File: src/rtl/instr_mem_fetch_if.sv
// Fetch-port bundle between the fetch stage (master) and instr_mem_fetch (slave).
interface instr_mem_fetch_if #(
  parameter int DATA_W = 32,
  parameter int ADDR_W = 8
);
  logic              req_valid;
  logic              req_ready;
  logic [ADDR_W-1:0] req_addr;
  logic              rsp_valid;
  logic              rsp_ready;
  logic [DATA_W-1:0] rsp_data;
  logic              rsp_err;

  modport master (
    output req_valid, req_addr, rsp_ready,
    input  req_ready, rsp_valid, rsp_data, rsp_err
  );

  modport slave (
    input  req_valid, req_addr, rsp_ready,
    output req_ready, rsp_valid, rsp_data, rsp_err
  );
endinterface

File: src/rtl/instr_mem_fetch.sv
// Instruction memory with buffered valid/ready fetch port, program-load port and flush.
// Define IMEM_RANGE_CHECK_EN to flag out-of-range fetches (rsp_err) and drop out-of-range loads.
module instr_mem_fetch #(
  parameter int DATA_W    = 32,
  parameter int DEPTH     = 64,
  parameter int ADDR_W    = 8,
  parameter int BUF_DEPTH = 3
) (
  input  logic              clk,
  input  logic              rst_n,
  input  logic              ld_en,
  input  logic [ADDR_W-1:0] ld_addr,
  input  logic [DATA_W-1:0] ld_data,
  input  logic              flush,
  instr_mem_fetch_if.slave  fetch
);

`ifdef IMEM_RANGE_CHECK_EN
  localparam bit RANGE_CHECK = 1'b1;
`else
  localparam bit RANGE_CHECK = 1'b0;
`endif

  localparam int IDX_W = $clog2(DEPTH);
  localparam int PTR_W = (BUF_DEPTH > 1) ? $clog2(BUF_DEPTH) : 1;
  localparam int CNT_W = $clog2(BUF_DEPTH + 1);
  localparam logic [PTR_W-1:0]  LAST_PTR = PTR_W'(BUF_DEPTH - 1);
  localparam logic [CNT_W-1:0]  FULL_CNT = CNT_W'(BUF_DEPTH);
  localparam logic [ADDR_W:0]   DEPTH_A  = (ADDR_W + 1)'(DEPTH);

  logic [DATA_W-1:0] mem [DEPTH];

  logic [IDX_W-1:0]  rd_idx;
  logic [IDX_W-1:0]  ld_idx;
  logic              rd_in_range;
  logic              ld_in_range;

  logic              rd_valid;
  logic [DATA_W-1:0] rd_data;
  logic              rd_err;

  logic [DATA_W-1:0] fifo_data [BUF_DEPTH];
  logic              fifo_err  [BUF_DEPTH];
  logic [PTR_W-1:0]  wr_ptr;
  logic [PTR_W-1:0]  rd_ptr;
  logic [CNT_W-1:0]  fifo_cnt;
  logic [CNT_W-1:0]  cnt;

  logic              head_valid;
  logic              accept;
  logic              pop;

  function automatic logic [PTR_W-1:0] ptr_inc(input logic [PTR_W-1:0] p);
    return (p == LAST_PTR) ? '0 : p + 1'b1;
  endfunction

  // Without range checking, addresses alias modulo DEPTH through truncation.
  assign rd_idx      = IDX_W'(fetch.req_addr);
  assign ld_idx      = IDX_W'(ld_addr);
  assign rd_in_range = !RANGE_CHECK || ({1'b0, fetch.req_addr} < DEPTH_A);
  assign ld_in_range = !RANGE_CHECK || ({1'b0, ld_addr} < DEPTH_A);

  assign head_valid      = (fifo_cnt != '0);
  assign fetch.req_ready = rst_n & ~ld_en & ~flush & (cnt < FULL_CNT);
  assign fetch.rsp_valid = head_valid;
  assign fetch.rsp_data  = head_valid ? fifo_data[rd_ptr] : '0;
  assign fetch.rsp_err   = RANGE_CHECK & head_valid & fifo_err[rd_ptr];

  assign accept = fetch.req_valid & fetch.req_ready;
  assign pop    = head_valid & fetch.rsp_ready;

  always_ff @(posedge clk) begin
    if (ld_en && ld_in_range)
      mem[ld_idx] <= ld_data;
  end

  always_ff @(posedge clk or negedge rst_n) begin
    if (!rst_n) begin
      rd_valid <= 1'b0;
      rd_data  <= '0;
      rd_err   <= 1'b0;
    end else if (flush) begin
      rd_valid <= 1'b0;
    end else begin
      rd_valid <= accept;
      if (accept) begin
        rd_data <= rd_in_range ? mem[rd_idx] : '0;
        rd_err  <= ~rd_in_range;
      end
    end
  end

  // Credit counting guarantees a free slot whenever the read stage pushes.
  always_ff @(posedge clk) begin
    if (rd_valid) begin
      fifo_data[wr_ptr] <= rd_data;
      fifo_err[wr_ptr]  <= rd_err;
    end
  end

  always_ff @(posedge clk or negedge rst_n) begin
    if (!rst_n) begin
      wr_ptr   <= '0;
      rd_ptr   <= '0;
      fifo_cnt <= '0;
    end else if (flush) begin
      wr_ptr   <= '0;
      rd_ptr   <= '0;
      fifo_cnt <= '0;
    end else begin
      if (rd_valid)
        wr_ptr <= ptr_inc(wr_ptr);
      if (pop)
        rd_ptr <= ptr_inc(rd_ptr);
      case ({rd_valid, pop})
        2'b10:   fifo_cnt <= fifo_cnt + 1'b1;
        2'b01:   fifo_cnt <= fifo_cnt - 1'b1;
        default: fifo_cnt <= fifo_cnt;
      endcase
    end
  end

  always_ff @(posedge clk or negedge rst_n) begin
    if (!rst_n) begin
      cnt <= '0;
    end else if (flush) begin
      cnt <= '0;
    end else begin
      case ({accept, pop})
        2'b10:   cnt <= cnt + 1'b1;
        2'b01:   cnt <= cnt - 1'b1;
        default: cnt <= cnt;
      endcase
    end
  end

endmodule

File: src/flat_wrapper.sv
// flat-port wrapper written by rule: the top's interface ports become plain ports
module instr_mem_fetch_flat 
#(
  parameter int DATA_W    = 32,
  parameter int DEPTH     = 64,
  parameter int ADDR_W    = 8,
  parameter int BUF_DEPTH = 3
)
  (clk, rst_n, ld_en, ld_addr, ld_data, flush, fetch_req_valid, fetch_req_addr, fetch_rsp_ready, fetch_req_ready, fetch_rsp_valid, fetch_rsp_data, fetch_rsp_err);
  instr_mem_fetch_if #(.DATA_W(DATA_W), .ADDR_W(ADDR_W)) fetch_i ();
  input  logic clk;
  input  logic rst_n;
  input  logic ld_en;
  input  logic [ADDR_W-1:0] ld_addr;
  input  logic [DATA_W-1:0] ld_data;
  input  logic flush;
  input wire logic [$bits(fetch_i.req_valid)-1:0] fetch_req_valid;
  input wire logic [$bits(fetch_i.req_addr)-1:0] fetch_req_addr;
  input wire logic [$bits(fetch_i.rsp_ready)-1:0] fetch_rsp_ready;
  output wire logic [$bits(fetch_i.req_ready)-1:0] fetch_req_ready;
  output wire logic [$bits(fetch_i.rsp_valid)-1:0] fetch_rsp_valid;
  output wire logic [$bits(fetch_i.rsp_data)-1:0] fetch_rsp_data;
  output wire logic [$bits(fetch_i.rsp_err)-1:0] fetch_rsp_err;
  assign fetch_i.req_valid = fetch_req_valid;
  assign fetch_i.req_addr = fetch_req_addr;
  assign fetch_i.rsp_ready = fetch_rsp_ready;
  assign fetch_req_ready = fetch_i.req_ready;
  assign fetch_rsp_valid = fetch_i.rsp_valid;
  assign fetch_rsp_data = fetch_i.rsp_data;
  assign fetch_rsp_err = fetch_i.rsp_err;
  instr_mem_fetch #(.DATA_W(DATA_W), .DEPTH(DEPTH), .ADDR_W(ADDR_W), .BUF_DEPTH(BUF_DEPTH)) u_core (.clk(clk), .rst_n(rst_n), .ld_en(ld_en), .ld_addr(ld_addr), .ld_data(ld_data), .flush(flush), .fetch(fetch_i));
endmodule
File: config.mk
export PLATFORM = asap7
export DESIGN_NAME = instr_mem_fetch_flat
export DESIGN_NICKNAME = d
export VERILOG_FILES = /design/src/rtl/instr_mem_fetch_if.sv /design/src/rtl/instr_mem_fetch.sv /design/src/flat_wrapper.sv
export SDC_FILE = /design/constraint.sdc
export NUM_CORES = 2
export LEC_CHECK = 0
export BUFFER_PORTS_ARGS = -buffer_cell BUFx2_ASAP7_75t_R
export CORE_MARGIN = 1.2
export CORE_UTILIZATION = 50
export CORNER = TC
export DETAILED_ROUTE_END_ITERATION = 8
export GPL_ROUTABILITY_DRIVEN = 0
export PLACE_DENSITY = 0.68
export SETUP_SLACK_MARGIN = 15.0
export SYNTH_ARGS = -nofsm -noshare
export SYNTH_HDL_FRONTEND = slang
export SYNTH_SLANG_ARGS = --single-unit
File: constraint.sdc
# times in ps, capacitances in fF
create_clock -name clk -period 855 [get_ports clk]
set_input_delay 256.5 -clock clk [delete_from_list [all_inputs] [get_ports clk]]
set_output_delay 256.5 -clock clk [all_outputs]
set_load 1 [all_outputs]
-- Word-level counts from Yosys, hierarchy flattened
Memories as Yosys holds them, arrays and structs flattened. A register that Yosys moved wholly into a read port is not among the register bits.
Index checks and enable logic that the tools add are counted.
- flip-flop bits (word level): 9
- memory bits (writable): 2144
- bits of input ports: 54
- output and inout bits: 35
- word-level logic and storage cells: 50
- memories kept: 2
- memories (memory ; words ; bits a word ; rd ports ; clocked after memory_dff ; write ports ; line ; text):
    u_core.mem ; 64 ; 32 ; 1 ; 1 ; 1 ; instr_mem_fetch.sv:31 ; logic [DATA_W-1:0] mem [DEPTH];
    u_core.fifo_data ; 3 ; 32 ; 1 ; 0 ; 1 ; instr_mem_fetch.sv:42 ; logic [DATA_W-1:0] fifo_data [BUF_DEPTH];
- $add $sub $neg: 6
- order comparisons: 1
- eq/ne operators: 6
- mux-type cells: 16
- bitwise operators: 7
- reductions and logical operators: 7
- operators with widths (kind ; count):
    32-bit two-way mux ; 1
    2-bit two-way mux ; 8
    2-bit by 1-bit adder with 2-bit output (second input constant) ; 4
    2-bit == test (second input constant) ; 4
    2-bit case mux with 2 select lines ; 2
    2-bit nonzero test ; 3
    3-bit nonzero test ; 2
    1-bit AND ; 5
    1-bit two-way mux ; 5
    2-bit by 1-bit == test with 1-bit output (second input constant) ; 2
    2-bit by 1-bit subtractor with 2-bit output (second input constant) ; 2
    2-bit less-than comparator (second input constant) ; 1
    1-bit inverter ; 2
    2-bit AND reduction ; 1
    1-bit logical NOT ; 1

-- Longest topological paths before layout
- depth after elaboration: 8
- depth in mapped cells: 11

-- Least setup slack after synthesis
OpenSTA, ideal clock, no wires.
- kind: input-to-output
- start: input port ld_en
- end: output port fetch_req_ready
- data arrival time: 353.1 ps
- data required time: 598.5 ps
- path slack: 245.4 ps
- stages on the path: 4
- path buffers: 2
- cell sequence: BUFx2 -> NOR2x1 -> OA211x2 -> BUFx2
- cells in the longest elaborated chain, start to end: 4
- ends and longest elaborated chain (item ; line ; text):
    start, declared ; flat_wrapper.sv:13 ; input logic ld_en;
    1-bit inverter ; instr_mem_fetch.sv:64 ; assign fetch.req_ready = rst_n & ~ld_en & ~flush & (cnt < FULL_CNT);
    1-bit AND (3 in a row) ; instr_mem_fetch.sv:64 ;
    end, declared ; flat_wrapper.sv:20 ; output wire logic [$bits(fetch_i.req_ready)-1:0] fetch_req_ready;
Every way passes these cells.

-- Worst setup path after layout
- start: register u_core.rd_ptr[1]
- end: output port fetch_rsp_data[10]
- cells in the longest elaborated chain, start to end: 2
- ends and longest elaborated chain (item ; line ; text):
    start, declared ; instr_mem_fetch.sv:45 ; logic [PTR_W-1:0] rd_ptr;
    start signal, assigned ; instr_mem_fetch.sv:114 ; rd_ptr <= ptr_inc(rd_ptr);
    memory read 3 x 32 bit ; - ;
    32-bit two-way mux ; instr_mem_fetch.sv:66 ; assign fetch.rsp_data = head_valid ? fifo_data[rd_ptr] : '0;
    end, declared ; flat_wrapper.sv:22 ; output wire logic [$bits(fetch_i.rsp_data)-1:0] fetch_rsp_data;
Every way passes these cells.

==> flow_metrics.env <==
export IMPL_hold_class="reg2reg"
export IMPL_synth_area_um2=1460
export IMPL_globalRouteOverflowTotal=0
export IMPL_finalCritPeriodShare=0.800
export IMPL_synth_top_area_cell="DFFHQNx1"
export IMPL_routed_wl_um=35000
export IMPL_ctsResizeCount=0
export IMPL_r2r_end="u_core.rd_data[5]"
export IMPL_end_kind="output pin"
export IMPL_antenna_cells=0
export IMPL_min_to="u_core.fifo_data[2][14]"
export IMPL_io_buffers=83
export IMPL_coreArea_um2=2900
export IMPL_ys_flop_type="DFFHQNx1"
export IMPL_cts_sinks=2185
export IMPL_drv_cap=0
export IMPL_vias=98290
export IMPL_synth_top_area_frac=0.429
export IMPL_peakVddDrop_v=0.00444
export IMPL_die_y_um=56.4
export IMPL_synthArstFlopShare=0.0188
export IMPL_cp_arrival_ps=428
export IMPL_clock_skew_ps=17.6
export IMPL_synth_warning_count=1
export IMPL_tns_ps=0
export IMPL_drtPass1Iterations=4
export IMPL_startpoint_type="flop"
export IMPL_outcome="finished, violations left"
export IMPL_htree_levels=3
export IMPL_crit_type="reg2out"
export IMPL_failed_checks="slew limit"
export IMPL_p_leak_nw=1220
export IMPL_synth_seq_area_share=0.440
export IMPL_ant_nets=0
export IMPL_ys_top_cells_by_count="AO21x1, DFFHQNx1, NOR2x1, BUFx2, OA211x2"
export IMPL_rsz0062_at_grt="no"
export IMPL_drcViolationCount=0
export IMPL_synth_cells=11640
export IMPL_cts_clk_slew_worst_paths_ps=16
export IMPL_synthTopCellsByArea="DFFHQNx1, AO21x1, NOR2x1"
export IMPL_cts_root_buf="BUFx16f"
export IMPL_holdBufCountCts=0
export IMPL_drv_slew=43
export IMPL_postSynthAreaPerCell_um2=0.125
export IMPL_grt_max_degree=166
export IMPL_initial_core_util=0.503
export IMPL_fin_crit_ps=684
export IMPL_io_pins=89
export IMPL_worstRegToRegCells=7
export IMPL_final_setup_viol_count=0
export IMPL_dpl_hpwl_um=19800
export IMPL_drtIter0Drc=2504
export IMPL_p_per_area_nw_per_um2=6050
export IMPL_worstHoldPathCells=1
export IMPL_routedWlPerCell_um=3.01
export IMPL_nNetsFinal=11006
export IMPL_slew_headroom=-0.115
export IMPL_grt_usage=0.128
export IMPL_rows=199
export IMPL_rr_startpoint="u_core.cnt[0]"
export IMPL_die_w_um=56.4
export IMPL_area_growth_pct=2.34
export IMPL_r2r_slack_ps=455
export IMPL_yosys_cell_types_count=31
export IMPL_viasPerCell=8.44
export IMPL_min_from="u_core.fifo_data[2][14]"
export IMPL_postCtsSetupBuffers=0
export IMPL_hold_viol_final=0
export IMPL_worst_pin_slew_ps=357
export IMPL_cts_tree="done"
export IMPL_synth_most_common_cell="AO21x1"
export IMPL_max_freq_mhz=1460
export IMPL_ys_ff_latch=2185
export IMPL_grt_pass1_vias=85935
export IMPL_worstSkewPairLatency_ps=119
export IMPL_cts_buffers=115
export IMPL_cp_required_ps=599
export IMPL_drive_gt1_frac=0.183
export IMPL_die_area_um2=3180
export IMPL_worstPathMaxFanout=40
export IMPL_grt_pass1_wl_um=50800
export IMPL_cts_buffer_depth=3
export IMPL_fin_util=0.515
## kinds of logic after synthesis
group,after synthesis,synth area share
other,2,0.0000600
AOI/OAI and AO/OA,3706,0.248
xor gates and xnor gates,3,0.000330
DFF,2185,0.440
and+or+nand+nor,3810,0.230
buffers and inverters,1934,0.0818
## report_power, final
| group | switching [mW] | internal (mW) |
|---|---|---|
| clock network | 1.09 | 1.69 |
| logic | 0.714 | 1.06 |
| registers | 0.464 | 4.01 |
## per-stage QoR
step	worst slack, ps	power (mW)	hold slack [ps]	instance area, um2	cells
2_1_floorplan	245	6.15	52.1	1460	11680
3_3_place_gp	143	6.29	53.2	1420	11433
3_5_place_dp	136	6.32	53.7	1420	11433
4_1_cts	139	9.02	53.9	1490	11651
5_1_grt	144	9.23	54.8	1490	11652
6_report	171	9.02	53.4	1490	11652
## layout make-up
| class | instances | area (um2) |
|---|---|---|
| inverters | 802 | 35.3 |
| clock buffers | 186 | 64.2 |
| flip-flops and latches | 2185 | 641 |
| well taps | 599 | 17.5 |
| tie cells | 42 | 1.84 |
| multi-input cells | 7519 | 697 |
| repair buffers | 287 | 31.0 |
| fillers | 13854 | 1400 |
| clock inverters | 32 | 3.51 |
## state kept, by name (all words and copies together), names as in the netlist
name,count
u_core.mem,2048
u_core.fifo_data,96
u_core.rd_data,32
u_core.cnt,2
u_core.fifo_cnt,2
u_core.rd_ptr,2
u_core.wr_ptr,2
u_core.rd_valid,1
## cell usage in the layout, fill, tap and decap left out, types with 74 or more instances in the layout
cell	count
OA21x2	158
NOR2x1	2112
AOI21x1	120
INVx1	797
OR2x2	101
BUFx2	99
AND3x1	74
BUFx6f	78
OR4x1	95
NAND2x1	873
OA211x2	908
AO21x1	2443
BUFx24	133
AND2x2	296
OR3x1	227
DFFHQNx1	2144
BUFx3	113
## how the worst max path moves through the flow
stage,start,to,slack [ps],cells after the start
6_report,u_core.rd_ptr[1],fetch_rsp_data[10],171,5
5_1_grt,u_core.rd_ptr[1],fetch_rsp_data[10],144,5
4_1_cts,u_core.rd_ptr[1],fetch_rsp_data[10],139,5
3_5_place_dp,fetch_req_addr[2],u_core.rd_data[1],136,8
3_3_place_gp,fetch_req_addr[2],u_core.rd_data[15],143,9
2_1_floorplan,ld_en,fetch_req_ready,245,4
## worst max-delay path: stages, from the launching register on
cell and delay (ps):
DFFASRHQNx1 77, INVx2 86, BUFx3 70, NAND2x1 15, OA211x2 36, BUFx2 22
## per-layer routing
metal,up-vias,routed length [um],global-route usage
M3,5846,17400,0.274
M4,353,4040,0.0281
M2,55079,13200,0.304
M7,-,0,0
M5,2,422,0.0116
M6,0,2,0
M1,37010,-,-
(Power assumes the default switching activity.)
